==> src/rtl/fmc_adc_lvds_stim_gen_pkg.sv <==
// rtl/fmc_adc_lvds_stim_gen_pkg.sv - shared types and defaults for the LVDS ADC stimulus generator
package fmc_adc_stim_pkg;

  // Pattern select, encoded exactly as driven on mode_i
  typedef enum logic [1:0] {
    MODE_CONST = 2'd0,
    MODE_RAMP  = 2'd1,
    MODE_TRI   = 2'd2,
    MODE_COUNT = 2'd3
  } mode_e;

  // Triangle sweep direction
  typedef enum logic {
    DIR_UP   = 1'b0,
    DIR_DOWN = 1'b1
  } dir_e;

  localparam int C_NB_CHANNELS  = 4;
  localparam int C_SAMPLE_WIDTH = 14;
  localparam int C_FRAME_BITS   = 8;

endpackage

==> src/rtl/fmc_adc_lvds_stim_gen_if.sv <==
// rtl/fmc_adc_lvds_stim_gen_if.sv - per-channel load/shift link between generator and lane serializer
interface fmc_adc_lane_if
  import fmc_adc_stim_pkg::*;
#(
  parameter int g_SAMPLE_WIDTH = C_SAMPLE_WIDTH
);
  logic                      load;
  logic                      shift;
  logic [g_SAMPLE_WIDTH-1:0] data;
  logic                      a;
  logic                      b;

  modport master (output load, output shift, output data, input a, input b);
  modport slave  (input load, input shift, input data, output a, output b);
endinterface

==> src/rtl/fmc_adc_lvds_lane_ser.sv <==
// rtl/fmc_adc_lvds_lane_ser.sv - parallel-load serializer emitting two bits per clock, MSB pair first
module fmc_adc_lvds_lane_ser
  import fmc_adc_stim_pkg::*;
#(
  parameter int g_SAMPLE_WIDTH = C_SAMPLE_WIDTH
) (
  input  logic           clk_i,
  input  logic           rst_n_i,
  fmc_adc_lane_if.slave  lif
);
  localparam int W = g_SAMPLE_WIDTH;

  logic [W-1:0] sh_q;
  logic         a_q;
  logic         b_q;

  // Load presents the top bit pair immediately; shifting zero-fills so trailing slots go quiet
  always_ff @(posedge clk_i) begin
    if (!rst_n_i) begin
      sh_q <= '0;
      a_q  <= 1'b0;
      b_q  <= 1'b0;
    end else if (lif.load) begin
      a_q  <= lif.data[W-1];
      b_q  <= lif.data[W-2];
      sh_q <= lif.data << 2;
    end else if (lif.shift) begin
      a_q  <= sh_q[W-1];
      b_q  <= sh_q[W-2];
      sh_q <= sh_q << 2;
    end else begin
      a_q  <= 1'b0;
      b_q  <= 1'b0;
    end
  end

  assign lif.a = a_q;
  assign lif.b = b_q;
endmodule

==> src/rtl/fmc_adc_lvds_stim_gen.sv <==
// rtl/fmc_adc_lvds_stim_gen.sv - pattern generator driving per-channel two-lane LVDS-style serial streams
module fmc_adc_lvds_stim_gen
  import fmc_adc_stim_pkg::*;
#(
  parameter int g_NB_CHANNELS  = C_NB_CHANNELS,
  parameter int g_SAMPLE_WIDTH = C_SAMPLE_WIDTH,
  parameter int g_FRAME_BITS   = C_FRAME_BITS
) (
  input  logic                                    clk_i,
  input  logic                                    rst_n_i,
  input  logic                                    enable_i,
  input  logic [1:0]                              mode_i,
  input  logic [g_SAMPLE_WIDTH-1:0]               step_i,
  input  logic [g_SAMPLE_WIDTH-1:0]               limit_i,
  input  logic [g_SAMPLE_WIDTH-1:0]               const_i,
  input  logic [g_SAMPLE_WIDTH-1:0]               ch_offset_i,
  output logic                                    fr_o,
  output logic [g_NB_CHANNELS-1:0]                outa_o,
  output logic [g_NB_CHANNELS-1:0]                outb_o,
  output logic [g_NB_CHANNELS*g_SAMPLE_WIDTH-1:0] sample_o,
  output logic                                    sample_valid_o
);
  localparam int W  = g_SAMPLE_WIDTH;
  localparam int N  = g_NB_CHANNELS;
  localparam int SW = (g_FRAME_BITS > 1) ? $clog2(g_FRAME_BITS) : 1;

  logic [SW-1:0]  slot_q, slot_d;
  logic [W-1:0]   v_q, v_d;
  dir_e           dir_q, dir_d, tri_dir;
  logic           fr_q, fr_d;
  logic           act_q, act_d;
  logic           valid_q, valid_d;
  logic [N*W-1:0] sample_q, sample_d, sample_new;
  logic [W-1:0]   acc;
  logic           slot0, slot_last, load_en, shift_en;

  assign slot0     = (slot_q == '0);
  assign slot_last = (slot_q == SW'(g_FRAME_BITS - 1));
  assign load_en   = slot0 && enable_i;
  // Shifting stops on the last slot so the lanes sit at zero during slot 0
  assign shift_en  = enable_i && act_q && !slot0 && !slot_last;

  // Next-state: slot/frame timing, base value update on enabled slot-0 edges, per-channel samples
  always_comb begin
    slot_d     = slot_last ? '0 : slot_q + SW'(1);
    fr_d       = (slot_d < SW'(g_FRAME_BITS / 2));
    v_d        = v_q;
    dir_d      = dir_q;
    tri_dir    = dir_q;
    sample_new = '0;
    acc        = '0;
    if (load_en) begin
      case (mode_e'(mode_i))
        MODE_CONST: v_d = const_i;
        MODE_RAMP:  v_d = v_q + step_i;
        MODE_TRI: begin
          if ($signed(v_q) > $signed(limit_i) || $signed(v_q) < -$signed(limit_i))
            tri_dir = (dir_q == DIR_UP) ? DIR_DOWN : DIR_UP;
          dir_d = tri_dir;
          v_d   = (tri_dir == DIR_UP) ? v_q + step_i : v_q - step_i;
        end
        MODE_COUNT: v_d = v_q + W'(1);
      endcase
    end
    acc = v_d;
    for (int k = 0; k < N; k++) begin
      sample_new[k*W +: W] = acc;
      acc = acc + ch_offset_i;
    end
    sample_d = load_en ? sample_new : sample_q;
    valid_d  = load_en;
    act_d    = enable_i && (slot0 || act_q);
  end

  // State registers; reset aborts any frame in flight and restarts at slot 0
  always_ff @(posedge clk_i) begin
    if (!rst_n_i) begin
      slot_q   <= '0;
      v_q      <= '0;
      dir_q    <= DIR_UP;
      fr_q     <= 1'b0;
      act_q    <= 1'b0;
      valid_q  <= 1'b0;
      sample_q <= '0;
    end else begin
      slot_q   <= slot_d;
      v_q      <= v_d;
      dir_q    <= dir_d;
      fr_q     <= fr_d;
      act_q    <= act_d;
      valid_q  <= valid_d;
      sample_q <= sample_d;
    end
  end

  for (genvar k = 0; k < N; k++) begin : g_lane
    fmc_adc_lane_if #(.g_SAMPLE_WIDTH(W)) lif ();

    assign lif.load  = load_en;
    assign lif.shift = shift_en;
    assign lif.data  = sample_new[k*W +: W];

    fmc_adc_lvds_lane_ser #(.g_SAMPLE_WIDTH(W)) u_ser (
      .clk_i   (clk_i),
      .rst_n_i (rst_n_i),
      .lif     (lif.slave)
    );

    assign outa_o[k] = lif.a;
    assign outb_o[k] = lif.b;
  end

  assign fr_o           = fr_q;
  assign sample_o       = sample_q;
  assign sample_valid_o = valid_q;
endmodule

==> config.mk <==
export PLATFORM = ihp-sg13g2
export DESIGN_NAME = fmc_adc_lvds_stim_gen
export DESIGN_NICKNAME = d
export VERILOG_FILES = /design/src/rtl/fmc_adc_lvds_stim_gen_pkg.sv /design/src/rtl/fmc_adc_lvds_stim_gen_if.sv /design/src/rtl/fmc_adc_lvds_lane_ser.sv /design/src/rtl/fmc_adc_lvds_stim_gen.sv
export SDC_FILE = /design/constraint.sdc
export NUM_CORES = 1
export LEC_CHECK = 0
export BUFFER_PORTS_ARGS = -buffer_cell sg13g2_buf_2
export CORE_ASPECT_RATIO = 0.6
export CORE_MARGIN = 25
export CORE_UTILIZATION = 61
export DETAILED_ROUTE_END_ITERATION = 10
export PLACE_DENSITY = 0.83
export SYNTH_ARGS = -nofsm -noshare
export SYNTH_HDL_FRONTEND = slang
export SYNTH_SLANG_ARGS = --single-unit
==> constraint.sdc <==
create_clock -name clk_i -period 6.25 [get_ports clk_i]
set_input_delay 0.625 -clock clk_i [delete_from_list [all_inputs] [get_ports clk_i]]
set_output_delay 0.625 -clock clk_i [all_outputs]
set_load 0.03 [all_outputs]
* Word level (Yosys, flattened, before mapping)
Cells that the tools add are included.
Storage, ports and cells: bits in registers 133, logic and storage cells 79
Cells by class: add/subtract/negate cells 8, $lt $le $gt $ge 3, equality and inequality tests 4, multiplexer cells 32, reductions and logical operators 13
Operator list (number):
- 14-bit two-way mux | 10
- 14-bit adder | 4
- 14-bit case mux with 4 select lines | 1
- 1-bit two-way mux | 20
- 14-bit by 1-bit adder with 14-bit output, second input constant | 1
- 14-bit greater-than comparator | 1
- 14-bit < comparator | 1
- 14-bit negation | 1
- 14-bit subtractor | 1
- 1-bit logical AND | 5
- 2-bit == test, second input constant | 2
- 3-bit by 1-bit adder with 3-bit output, second input constant | 1
- 3-bit == test, second input constant | 1
- 3-bit logical NOT | 1
- 3-bit < comparator, second input constant | 1
- 3-bit two-way mux | 1
- 2-bit by 1-bit == test with 1-bit output, second input constant | 1
- 1-bit logical NOT | 2
- 2-bit logical NOT | 1
- 1-bit logical OR | 2
- 2-bit AND reduction | 1
- 2-bit nonzero test | 1

* Longest topological paths before layout
Gate-level depths: netlist of the first run.
word-level depth 13, depth in mapped cells 34, gate-level depth less buffers 25

* Cells and area by module
A second synthesis of the first run with hierarchy kept.
Second synthesis, totals: cell total of the unflattened synthesis 1612, area total of the unflattened synthesis 21116.1 sq um
Modules (own cells, without submodules):
- fmc_adc_lvds_stim_gen | instances 1, cells each 1312, area an instance 15724.3 sq um, seq. area each 3674.2 sq um
- fmc_adc_lvds_lane_ser | instances 4, cells each 75, area an instance 1347.9 sq um, seq. area each 685.8 sq um

* Worst setup path before layout of the first run
Ideal clock, no wire load.
path type input-to-reg, start in limit_i[1], end reg g_lane[3].u_ser.a_q, library setup time 0.126 ns, data arrival time 4.723 ns, required time 6.124 ns, path slack 1.401 ns, stages on the path 33, path buffers 8, cell sequence buf_8 -> or3_1 -> buf_2 -> nor4_1 -> xnor2_1 -> a22oi_1 -> and3_1 -> a221oi_1 -> buf_8 -> mux2_2 -> a221oi_1 -> buf_2 -> buf_2 -> nor2_2 -> mux4_1 -> and2_1 -> buf_1 -> nand3_1 -> a21oi_1 -> a221oi_1 -> buf_4 -> a221oi_1 -> or4_1 -> nand3_1 -> a221oi_1 -> nor4_1 -> or4_1 -> o21ai_1 -> and4_1 -> buf_8 -> a21o_2 -> and4_1 -> nand3_1
On the way: word-level cells in the longest chain between the ends 13, elaborated cells on any way between the ends 14, classes of those cells add/sub: 4; order compare: 2; mux: 7; reduce/logical: 1
Ends and longest elaborated chain:
- start: declaration | line fmc_adc_lvds_stim_gen.sv:14 | input logic [g_SAMPLE_WIDTH-1:0] limit_i,
- 14-bit negation | line fmc_adc_lvds_stim_gen.sv:57 | if ($signed(v_q) > $signed(limit_i) || $signed(v_q) < -$signed(limit_i))
- 14-bit < comparator | line fmc_adc_lvds_stim_gen.sv:57
- 1-bit logical OR (*) | line fmc_adc_lvds_stim_gen.sv:57
- 1-bit two-way mux (*) | line fmc_adc_lvds_stim_gen.sv:57
- 1-bit two-way mux (*) | line fmc_adc_lvds_stim_gen.sv:53 | case (mode_e'(mode_i))
- 1-bit two-way mux (*) | line fmc_adc_lvds_stim_gen.sv:52 | if (load_en) begin
- 14-bit two-way mux (*) | line fmc_adc_lvds_stim_gen.sv:60 | v_d = (tri_dir == DIR_UP) ? v_q + step_i : v_q - step_i;
- 14-bit case mux with 4 select lines (*) | line fmc_adc_lvds_stim_gen.sv:53
- 14-bit two-way mux (*) | line fmc_adc_lvds_stim_gen.sv:52
- 14-bit adder (*) (3 in a row) | line fmc_adc_lvds_stim_gen.sv:68 | acc = acc + ch_offset_i;
- 1-bit two-way mux (*) | line fmc_adc_lvds_lane_ser.sv:23 | end else if (lif.load) begin
- end signal: assignment | line fmc_adc_lvds_lane_ser.sv:24 | a_q <= lif.data[W-1];
- end signal: assignment | line fmc_adc_lvds_lane_ser.sv:28 | a_q <= sh_q[W-1];
- end: declaration | line fmc_adc_lvds_lane_ser.sv:14 | logic a_q;
Every way passes the cells marked *; elsewhere a longest branch is shown, timed or not. The select of a mux whose other input is x is not followed. A chain may end at the register's enable or synchronous reset.

* Worst setup path after layout of the first run
start in limit_i[1], end reg sample_q[55] (netlist: sample_o[55])
On the way: word-level cells in the longest chain between the ends 12, elaborated cells on any way between the ends 13, classes of those cells add/sub: 4; order compare: 2; mux: 6; reduce/logical: 1
Ends and longest elaborated chain:
- 14-bit negation | line fmc_adc_lvds_stim_gen.sv:57
- 14-bit < comparator | line fmc_adc_lvds_stim_gen.sv:57
- 1-bit logical OR (*) | line fmc_adc_lvds_stim_gen.sv:57
- 1-bit two-way mux (*) | line fmc_adc_lvds_stim_gen.sv:57
- 1-bit two-way mux (*) | line fmc_adc_lvds_stim_gen.sv:53
- 1-bit two-way mux (*) | line fmc_adc_lvds_stim_gen.sv:52
- 14-bit two-way mux (*) | line fmc_adc_lvds_stim_gen.sv:60
- 14-bit case mux with 4 select lines (*) | line fmc_adc_lvds_stim_gen.sv:53
- 14-bit two-way mux (*) | line fmc_adc_lvds_stim_gen.sv:52
- 14-bit adder (*) (3 in a row) | line fmc_adc_lvds_stim_gen.sv:68
- end signal: assignment | line fmc_adc_lvds_stim_gen.sv:92 | sample_q <= sample_d;
- end: declaration | line fmc_adc_lvds_stim_gen.sv:33 | logic [N*W-1:0] sample_q, sample_d, sample_new;
Marks and branches as above.

==> results of run 1 <==
-- kinds of logic after synthesis --
| logic type | count (synthesis) | synth area share |
|---|---|---|
| muxes | 19 | 0.0182 |
| other | 1 | 0.000357 |
| buffers and inverters | 209 | 0.0900 |
| DFF | 129 | 0.311 |
| AOI/OAI and AO/OA | 400 | 0.205 |
| xor gates and xnor gates | 132 | 0.0944 |
| and+or+nand+nor | 647 | 0.280 |
-- routing by layer --
metal / routed length, um / up-vias
Metal5: 225 / -
Metal2: 23200 / 5412
Metal3: 22300 / 475
Metal4: 2190 / 20
Metal1: - / 5864
-- worst register-to-register path, delay by kind of cell, from the launching register on --
family	cells	stage delay, ns
AO/OA/AOI/OAI	11	2.08
buffers and inverters	5	0.89
flip-flops	1	0.21
multiplexers	2	0.46
AND/OR/NAND/NOR	12	1.81
-- sequential cells by signal, summed over array words and instances (netlist names) --
name                cells
g_lane.u_ser.lif.b      4
act_q                   1
sample_o               54
sample_valid_o          1
dir_q                   1
v_q                    14
g_lane.u_ser.sh_q      46
fr_o                    1
g_lane.u_ser.lif.a      4
slot_q                  3
-- power by group --
group          switching [mW]  total (mW)  internal, mW
sequential             0.0446        1.31          1.26
combinational           0.641        1.02         0.381
clock                   0.313        1.07         0.758
total                   0.999        3.40          2.40
-- placed cells by master (no fill, tap or decap), drive strengths merged --
cell / Yosys / layout
nor3: 59 / 59
nand2: 135 / 135
nand3b: 7 / 7
nor2b: 20 / 20
nand4: 23 / 23
or4: 14 / 14
mux2: 18 / 18
and2: 47 / 47
xnor2: 89 / 89
mux4: 1 / 1
or3: 13 / 13
buf: 154 / 300
a221oi: 66 / 66
and4: 10 / 10
nor4: 25 / 25
dfrbpq: 129 / 129
a21o: 32 / 32
nand3: 55 / 55
or2: 17 / 17
inv: 55 / 56
a21oi: 155 / 155
a22oi: 34 / 34
and3: 10 / 10
nor2: 188 / 188
xor2: 43 / 43
tiehi: 1 / 129
nand2b: 24 / 24
o21ai: 113 / 113
-- through the flow --
step	instance area (um^2)	power, mW	utilization
after floorplan	21200	2.09	-
after global placement	21700	2.27	0.661
after detailed placement	21700	2.30	0.661
after CTS	23200	3.38	0.707
after global routing	23300	3.55	0.709
final	23300	3.40	0.709
-- final cells by class --
| cell class | instances | area [um^2] | area share |
|---|---|---|---|
| Inverter | 55 | 299 | 0.0129 |
| Clock inverter | 1 | 5.44 | 0.000234 |
| Clock buffer | 49 | 1500 | 0.0646 |
| Sequential cell | 129 | 6320 | 0.272 |
| Tie cell | 129 | 936 | 0.0402 |
| Timing Repair Buffer | 251 | 2060 | 0.0885 |
| Multi-Input combinational cell | 1198 | 12200 | 0.522 |
-- worst paths after layout --
path                             startpoint                         to  cells past startpoint
setup / recovery                 limit_i[1]  sample_o[55]$_SDFFE_PN0P_                     30
hold reg to reg   sample_o[13]$_SDFFE_PN0P_  sample_o[13]$_SDFFE_PN0P_                      2
hold / removal    sample_o[13]$_SDFFE_PN0P_  sample_o[13]$_SDFFE_PN0P_                      2
setup reg to reg          v_q[0]$_SDFF_PN0_  sample_o[55]$_SDFFE_PN0P_                     30
-- what timing repair did --
item | 4_1_cts | 5_1_grt
hold buffers | 0 | 0
setup buffers | 0 | 10
setup endpoints to repair | 0 | 7
==> reports/results.tsv, run 1 <==
stage	metric	value	unit
global_routing	metal2_usage	0.271	
global_routing	grt_max_degree	17	
routing	dr_total_vias	11800	
cells_and_area	stdcell_count	1812	
synthesis	yosysMostFrequentCell	nor2_1	
critical_path	path_max_fanout	8	
hold_path	min_path_type	flip-flop to flip-flop	
run	drv_cap	0	
floorplan	dieArea	54600	um^2
critical_path	r2r_slack	0.66	ns
timing	drv_slew	0	
timing	period_share	0.931	
critical_path	crit_required	6.49	ns
floorplan	io_pins	127	
critical_path	crit_buf_inv	5	
synthesis	yosys-top-cells-area	dfrbpq_1, a21oi_1, nor2_1	
critical_path	crit_slowest_cell	a221oi_1	
placement	gp_congestion	0.527	
synthesis	yosys.area.top_type_share	0.311	
global_routing	grt-busiest-layer	Metal2	
synthesis	ys_warn_count	1	
synthesis	synth-main-ff-cell	dfrbpq_1	
clocking	root_buffer	buf_8	
critical_path	cp.arrival	6.06	ns
routing	ant_nets	0	
timing	drv_fanout	1	
outcome	outcome	finished with violations	
timing	max_freq	0.172	GHz
floorplan	initial_core_util	0.619	
critical_path	worstSetupStartpointType	input port	
cells_and_area	area_delta_synth_final	14.6	%
cells_and_area	antenna-diode-count	0	
synthesis	syn_area_per_cell	13.2	um^2
routing	wl_per_cell	26.5	um
floorplan	rows	37	
pwr	leakage	725	nW
critical_path	crit_family	simple AND/OR/NAND/NOR gates	
routing	drt_iter0_drc	851	
synthesis	synth_seq_cells	129	
critical_path	cp_common_cell	a221oi_1	
timing	max_slew_margin	0.746	
synthesis	synth_area	20300	um^2
routing	drt_first_pass_iters	5	
timing	worst_pin_slew	0.637	ns
global_routing	grt_pass1_vias	11600	
timing	post-route-worst-setup-slack	0.434	ns
floorplan	tapCellCount	0	
cells_and_area	fillCellCount	1635	
routing	drc_errors	0	
placement	pre_cts_slack	0.130	ns
outcome	violations	max-fanout violations	
critical_path	cp-end-kind	flip-flop	
global_routing	antenna_found_initial	0	
timing	holdWs	0.294	ns
clocking	numCtsBuffers	49	
timing	rsz0062_at_grt	false	
global_routing	overflow	0	
critical_path	max_stage_delay	0.41	ns
clocking	cts_tree	done	
cells_and_area	drive_above_1_share	0.110	
timing	finalHoldViolCount	0	
pwr	ir_drop	2.24	mV
clocking	post_cts_resized	0	
floorplan	die_x	286	um
timing	setup_viol	0	
placement	dpl.hpwl	38100	um
global_routing	grt_pass1_wl	75600	um
clocking	clkSinkCount	129	
timing	tns	0	ns
synthesis	synthTopCellsByCount	nor2_1, a21oi_1, nand2_1	
routing	viasPerCell	6.50	
cells_and_area	nets	1874	
timing	fin_skew	0.0128	ns
global_routing	gr-usage-metal4	0.00222	
critical_path	worst-setup-path-type	input port to flip-flop	
synthesis	synth_cell_types	41	
pwr	power_density	146	nW/um^2
timing	final.min_clock_period	5.82	ns
global_routing	grt_usage	0.114	
clocking	clk_latency	0.37	ns
synthesis	yosysSeqAreaShare	0.311	
synthesis	synth_cells	1537	
clocking	cts_buffer_depth	3	
clocking	clkTransAtPathRegs	0.02	ns
floorplan	coreArea	32800	um^2
global_routing	metal3_usage	0.191	
routing	wirelength	47900	um
synthesis	post-synth-top-area-cell	dfrbpq_1	
placement	dpl.cell_count	1752	
floorplan	die_h	191	um
placement	io_buffers	126	
clocking	htree_num_levels	5	
No activity file was read; power rests on OpenSTA's default activity.
==> run 2, diff against run 1 <==
CORE_UTILIZATION = 62   (was 61)
PLACE_DENSITY = 0.84   (was 0.83)
SYNTH_HIERARCHICAL = 1   (was not set)
==> reports/results.tsv, run 2 <==
stage	metric	value	unit	change
hold_path	min_path_type	flip-flop to flip-flop		
critical_path	crit_buf_inv	5		unchanged
global_routing	grt_pass1_wl	78400	um	+3.6%
floorplan	tapCellCount	0		unchanged
placement	dpl.cell_count	1832		+4.6%
timing	period_share	0.910		-0.0205
placement	gp_congestion	0.551		+4.4%
cells_and_area	area_delta_synth_final	12.5	%	
critical_path	critical_path.endpoint	g_lane[3].u_ser/lif.a$_SDFF_PN0_		
critical_path	cp-end-kind	flip-flop		
synthesis	synth_seq_cells	131		+1.6%
clocking	clk_latency	0.37	ns	about the same
critical_path	r2r_slack	0.70	ns	+0.04 ns
timing	rsz0062_at_grt	false		
synthesis	yosysMostFrequentCell	o21ai_1		
critical_path	worstReg2RegStart	v_q[2]$_SDFF_PN0_		
timing	finalHoldViolCount	0		unchanged
global_routing	grt_max_degree	17		unchanged
synthesis	synthTopCellsByCount	o21ai_1, nor2_1, a21oi_1		
pwr	leakage	725	nW	about the same
synthesis	synth_cells	1612		+4.9%
critical_path	crit_required	6.50	ns	about the same
timing	fin_skew	0.00814	ns	-0.00470 ns
routing	drt_first_pass_iters	4		-1
critical_path	crit_slowest_cell	or4_1		
synthesis	synth-main-ff-cell	dfrbpq_1		
cells_and_area	final_common_cell	o21ai_1		
routing	wl_per_cell	26.8	um	+1.2%
routing	viasPerCell	6.41		-1.3%
global_routing	metal2_usage	0.271		-0.000535
cells_and_area	drive_above_1_share	0.107		-0.00369
floorplan	initial_core_util	0.635		+0.0170
critical_path	max_stage_delay	0.33	ns	-0.08 ns
cells_and_area	antenna-diode-count	0		unchanged
critical_path	crit_start	limit_i[0]		
floorplan	die_x	288	um	+0.95%
pwr	fin_total_pwr	3.52	mW	+3.5%
clocking	clkSinkCount	131		+1.6%
floorplan	dieArea	55600	um^2	+1.8%
global_routing	overflow	0		unchanged
pwr	ir_drop	3.91	mV	+74%
synthesis	syn_area_per_cell	13.1	um^2	-0.84%
timing	tns	0	ns	unchanged
clocking	clkTransAtPathRegs	0.03	ns	about the same
critical_path	cp.arrival	5.94	ns	-0.12 ns
placement	io_buffers	126		unchanged
global_routing	metal3_usage	0.201		+0.0100
clocking	ctsHoldBuffers	0		unchanged
global_routing	grt-busiest-layer	Metal2		
critical_path	cp.depth	32		+6.7%
synthesis	yosys-top-cells-area	dfrbpq_1, o21ai_1, xnor2_1		
cells_and_area	final_cell_mix	o21ai_1, nor2_1, a21oi_1		
outcome	outcome	finished with violations		
timing	drv_fanout	1		unchanged
timing	setup_viol	0		unchanged
timing	max_freq	0.176	GHz	+2.3%
timing	post-route-worst-setup-slack	0.562	ns	+0.128 ns
run	drv_cap	0		unchanged
cells_and_area	largest_reg_flops	54		unchanged
timing	drv_slew	0		unchanged
critical_path	crit_family	simple AND/OR/NAND/NOR gates		
routing	ant_nets	0		unchanged
clocking	cts_tree	done		
clocking	cts_setup_buffers	0		unchanged
placement	pre_cts_slack	0.382	ns	+0.251 ns
critical_path	path_max_fanout	8		unchanged
synthesis	yosys.area.top_type_share	0.304		-0.00734
floorplan	io_pins	127		unchanged
synthesis	synth_cell_types	41		unchanged
clocking	root_buffer	buf_8		
critical_path	worst-setup-path-type	input port to flip-flop		
timing	worst_pin_slew	0.528	ns	-0.109 ns
routing	dr_total_vias	12100		+2.7%
pwr	power_density	148	nW/um^2	+1.4%
floorplan	coreArea	33200	um^2	+1.2%
timing	final.min_clock_period	5.69	ns	-0.128 ns
critical_path	r2r_cells	32		+6.7%
global_routing	grt_pass1_vias	11900		+2.3%
outcome	violations	max-fanout violations		
critical_path	r2r_end	g_lane[3].u_ser/lif.a$_SDFF_PN0_		
routing	drt_iter0_drc	905		+6.3%
routing	wirelength	50500	um	+5.2%
clocking	cts_buffer_depth	3		unchanged
clocking	post_cts_resized	0		unchanged
global_routing	gr-usage-metal4	0.00266		+0.000441
cells_and_area	stdcell_count	1884		+4.0%
cells_and_area	nets	1944		+3.7%
placement	dpl.hpwl	40300	um	+5.7%
synthesis	synth_area	21100	um^2	+4.0%
synthesis	ys_warn_count	7		+6
critical_path	worstSetupStartpointType	input port		
global_routing	grt_usage	0.117		+0.00237
floorplan	rows	37		unchanged
floorplan	die_h	193	um	+0.85%
routing	drc_errors	0		unchanged
clocking	numCtsBuffers	49		unchanged
clocking	htree_num_levels	5		unchanged
timing	max_slew_margin	0.789		+0.0433
global_routing	antenna_found_initial	0		unchanged
synthesis	post-synth-top-area-cell	dfrbpq_1		
synthesis	yosysSeqAreaShare	0.304		-0.00734
[run 2: cells by family after synthesis]
family                    after synthesis  synth area share
AOI/OAI and AO/OA                     436             0.207
xor gates and xnor gates              118            0.0811
buffers and inverters                 240             0.111
DFF                                   131             0.304
muxes                                  21            0.0192
other                                   5           0.00172
and+or+nand+nor                       661             0.275
[run 2: worst min-delay path, cell delays in order, from the launching register on]
cell,delay [ns]
dfrbpq_1,0.17
nand2_1,0.03
a21oi_1,0.05
[run 2: final cells by class]
cell class,instances,area [um^2]
inverter,81,499
fill,1625,9470
tie,131,951
sequential,131,6420
clock buffer,49,1500
timing repair buffer,253,2070
clock inverter,3,16.3
multi-input combinational,1236,12300
[run 2: how the worst min path moves through the flow]
stage,depth (start not counted),slack (ns),to,start
final,2,0.30,sample_o[21]$_SDFFE_PN0P_,sample_o[21]$_SDFFE_PN0P_
after detailed placement,2,0.29,sample_o[47]$_SDFFE_PN0P_,sample_o[47]$_SDFFE_PN0P_
after global placement,2,0.29,sample_o[21]$_SDFFE_PN0P_,sample_o[21]$_SDFFE_PN0P_
after CTS,2,0.30,sample_o[43]$_SDFFE_PN0P_,sample_o[43]$_SDFFE_PN0P_
after floorplan,2,0.28,act_q$_SDFF_PN0_,act_q$_SDFF_PN0_
after global routing,2,0.31,sample_o[43]$_SDFFE_PN0P_,sample_o[43]$_SDFFE_PN0P_
[run 2: per-stage QoR]
| step | cell area, um^2 | util | hold WS, ns |
|---|---|---|---|
| after global placement | 22200 | 0.669 | 0.285 |
| after global routing | 23800 | 0.715 | 0.311 |
| after floorplan | 22000 | - | 0.283 |
| final | 23800 | 0.715 | 0.295 |
| after detailed placement | 22200 | 0.669 | 0.292 |
| after CTS | 23800 | 0.715 | 0.298 |
[run 2: metal layers]
metal	part of all wire	routed length (um)
Metal5	0.0027	138
Metal4	0.050	2530
Metal3	0.48	24000
Metal2	0.47	23800
[run 2: power breakdown]
group,internal (mW),total (mW),switching [mW]
Clock,0.759,1.09,0.326
Sequential,1.28,1.32,0.0436
Combinational,0.395,1.11,0.716
Total,2.43,3.52,1.09
==> run 3, diff against run 2 <==
ABC_CLOCK_PERIOD_IN_PS = 6250   (was not set)
CORE_ASPECT_RATIO = not set   (was 0.6)
==> reports/results.tsv, run 3 (same netlist as run 2, synthesis figures left out) <==
stage	metric	value	unit	change
outcome	outcome	finished with violations		
outcome	violations	max-fanout violations		
critical_path	r2r_slack	0.84	ns	+0.14 ns
cells_and_area	drive_above_1_share	0.107		about the same
global_routing	grt_pass1_wl	76100	um	-3.0%
global_routing	grt_max_degree	17		unchanged
timing	drv_slew	0		unchanged
global_routing	gr-usage-metal4	0.00262		-0.0000409
global_routing	overflow	0		unchanged
critical_path	crit_required	6.51	ns	about the same
clocking	ctsHoldBuffers	0		unchanged
placement	gp_congestion	0.554		+0.62%
timing	fin_skew	0.0249	ns	+0.0168 ns
critical_path	crit_slowest_cell	a221oi_1		
timing	holdWs	0.296	ns	+0.000461 ns
clocking	clkTransAtPathRegs	0.02	ns	about the same
global_routing	grt-busiest-layer	Metal2		
clocking	numCtsBuffers	49		unchanged
timing	period_share	0.895		-0.0153
floorplan	tapCellCount	0		unchanged
cells_and_area	largest_reg_flops	54		unchanged
pwr	leakage	725	nW	about the same
timing	rsz0062_at_grt	false		
cells_and_area	fin_util	0.712		-0.00290
floorplan	die_x	235	um	-19%
timing	max_freq	0.179	GHz	+1.7%
routing	wirelength	48700	um	-3.4%
timing	final.min_clock_period	5.59	ns	-0.0959 ns
routing	drc_errors	0		unchanged
clocking	cts_buffer_depth	3		unchanged
clocking	cts_setup_buffers	0		unchanged
pwr	p_switching	1.04	mW	-3.9%
clocking	cts_tree	done		
cells_and_area	antenna-diode-count	0		unchanged
clocking	htree_num_levels	5		unchanged
timing	tns	0	ns	unchanged
global_routing	antenna_found_initial	0		unchanged
floorplan	dieArea	55000	um^2	-1.1%
routing	drt_first_pass_iters	5		+1
routing	viasPerCell	6.36		-0.81%
timing	setup_viol	0		unchanged
cells_and_area	regArea	6420	um^2	unchanged
critical_path	path_max_fanout	8		unchanged
cells_and_area	area_delta_synth_final	12.5	%	about the same
routing	ant_nets	0		unchanged
pwr	seq_power_share	0.381		+0.005
critical_path	worst-setup-path-type	input port to flip-flop		
routing	wl_metal4	2410	um	-4.6%
cells_and_area	nets	1943		-0.051%
pwr	power_density	146	nW/um^2	-1.2%
pwr	p_int	2.43	mW	about the same
clocking	clkSinkCount	131		unchanged
cells_and_area	fillCellCount	1677		+3.2%
floorplan	io_pins	127		unchanged
placement	io_buffers	126		unchanged
clocking	post_cts_resized	0		unchanged
critical_path	cp-end-kind	flip-flop		
global_routing	grt_usage	0.116		-0.000598
global_routing	metal2_usage	0.287		+0.0161
pwr	switching_share	0.300		-0.00835
floorplan	initial_core_util	0.633		-0.00239
critical_path	max_stage_delay	0.46	ns	+0.13 ns
timing	max_slew_margin	0.785		-0.00448
pwr	combPwrFrac	0.307		-0.009
global_routing	metal3_usage	0.186		-0.0157
routing	metal2_length	24500	um	+3.1%
global_routing	grt_pass1_vias	11700		-2.0%
critical_path	cp.arrival	5.85	ns	-0.09 ns
placement	dpl.hpwl	38900	um	-3.4%
routing	wl_metal3	21800	um	-9.4%
timing	worst_pin_slew	0.539	ns	+0.0112 ns
pwr	ir_drop	2.63	mV	-33%
routing	wl_per_cell	25.9	um	-3.4%
floorplan	rows	48		+30%
timing	drv_fanout	1		unchanged
routing	drt_iter0_drc	904		-0.11%
critical_path	worstSetupStartpointType	input port		
timing	finalHoldViolCount	0		unchanged
floorplan	coreArea	33400	um^2	+0.38%
cells_and_area	multi_input_area	12300	um^2	unchanged
hold_path	min_path_type	flip-flop to flip-flop		
clocking	root_buffer	buf_8		
cells_and_area	final_common_cell	o21ai_1		
routing	dr_total_vias	12000		-0.86%
pwr	pwr-share-clk	0.311		+0.003
run	drv_cap	0		unchanged
floorplan	die_h	235	um	+22%
cells_and_area	final_cell_mix	o21ai_1, nor2_1, a21oi_1		
clocking	clk_latency	0.38	ns	about the same
[run 3: worst max-delay path: cells and delay by family]
| kind | cells | cell delay (ns) |
|---|---|---|
| XOR/XNOR | 2 | 0.25 |
| AO/OA/AOI/OAI | 12 | 2.20 |
| multiplexers | 2 | 0.37 |
| buffers and inverters | 3 | 0.53 |
| AND/OR/NAND/NOR | 11 | 1.83 |
[run 3: final timing paths]
check | start | end | cells past startpoint
worst min-delay path | sample_o[21]$_SDFFE_PN0P_ | sample_o[21]$_SDFFE_PN0P_ | 2
worst max register to register | v_q[1]$_SDFF_PN0_ | g_lane[3].u_ser/lif.a$_SDFF_PN0_ | 29
worst min register to register | sample_o[21]$_SDFFE_PN0P_ | sample_o[21]$_SDFFE_PN0P_ | 2
worst max-delay path | limit_i[0] | g_lane[3].u_ser/lif.a$_SDFF_PN0_ | 30
[run 3: power by group through the flow]
stage               clock network (mW)  registers [mW]  logic [mW]
floorplan                            0            1.36       0.810
global placement                     0            1.33        1.02
detailed placement                   0            1.33        1.04
CTS                               1.08            1.32        1.05
global route                      1.13            1.33        1.17
finish                            1.08            1.32        1.07
[run 3: final cells by class]
| cell class | instances | share of cell area |
|---|---|---|
| inverters | 81 | 0.0210 |
| multi-input cells | 1236 | 0.518 |
| repair buffers | 252 | 0.0867 |
| flip-flops and latches | 131 | 0.270 |
| tie cells | 131 | 0.0400 |
| clock inverters | 3 | 0.000687 |
| clock buffers | 49 | 0.0633 |
[run 3: through the flow]
step	cell area (um^2)	cells	setup WS [ns]	power [mW]
5_1_grt	23800	1883	0.305	3.63
3_3_place_gp	22200	1831	0.621	2.35
4_1_cts	23800	1883	0.819	3.46
2_1_floorplan	22000	1738	1.53	2.17
3_5_place_dp	22200	1831	0.441	2.37
6_report	23800	1883	0.658	3.48
[run 3: layer usage]
layer   vias to the layer above  share of wire
Metal2                     5506           0.50
Metal1                     6018              -
Metal3                      452           0.45
Metal5                        -        0.00099
Metal4                        5          0.050
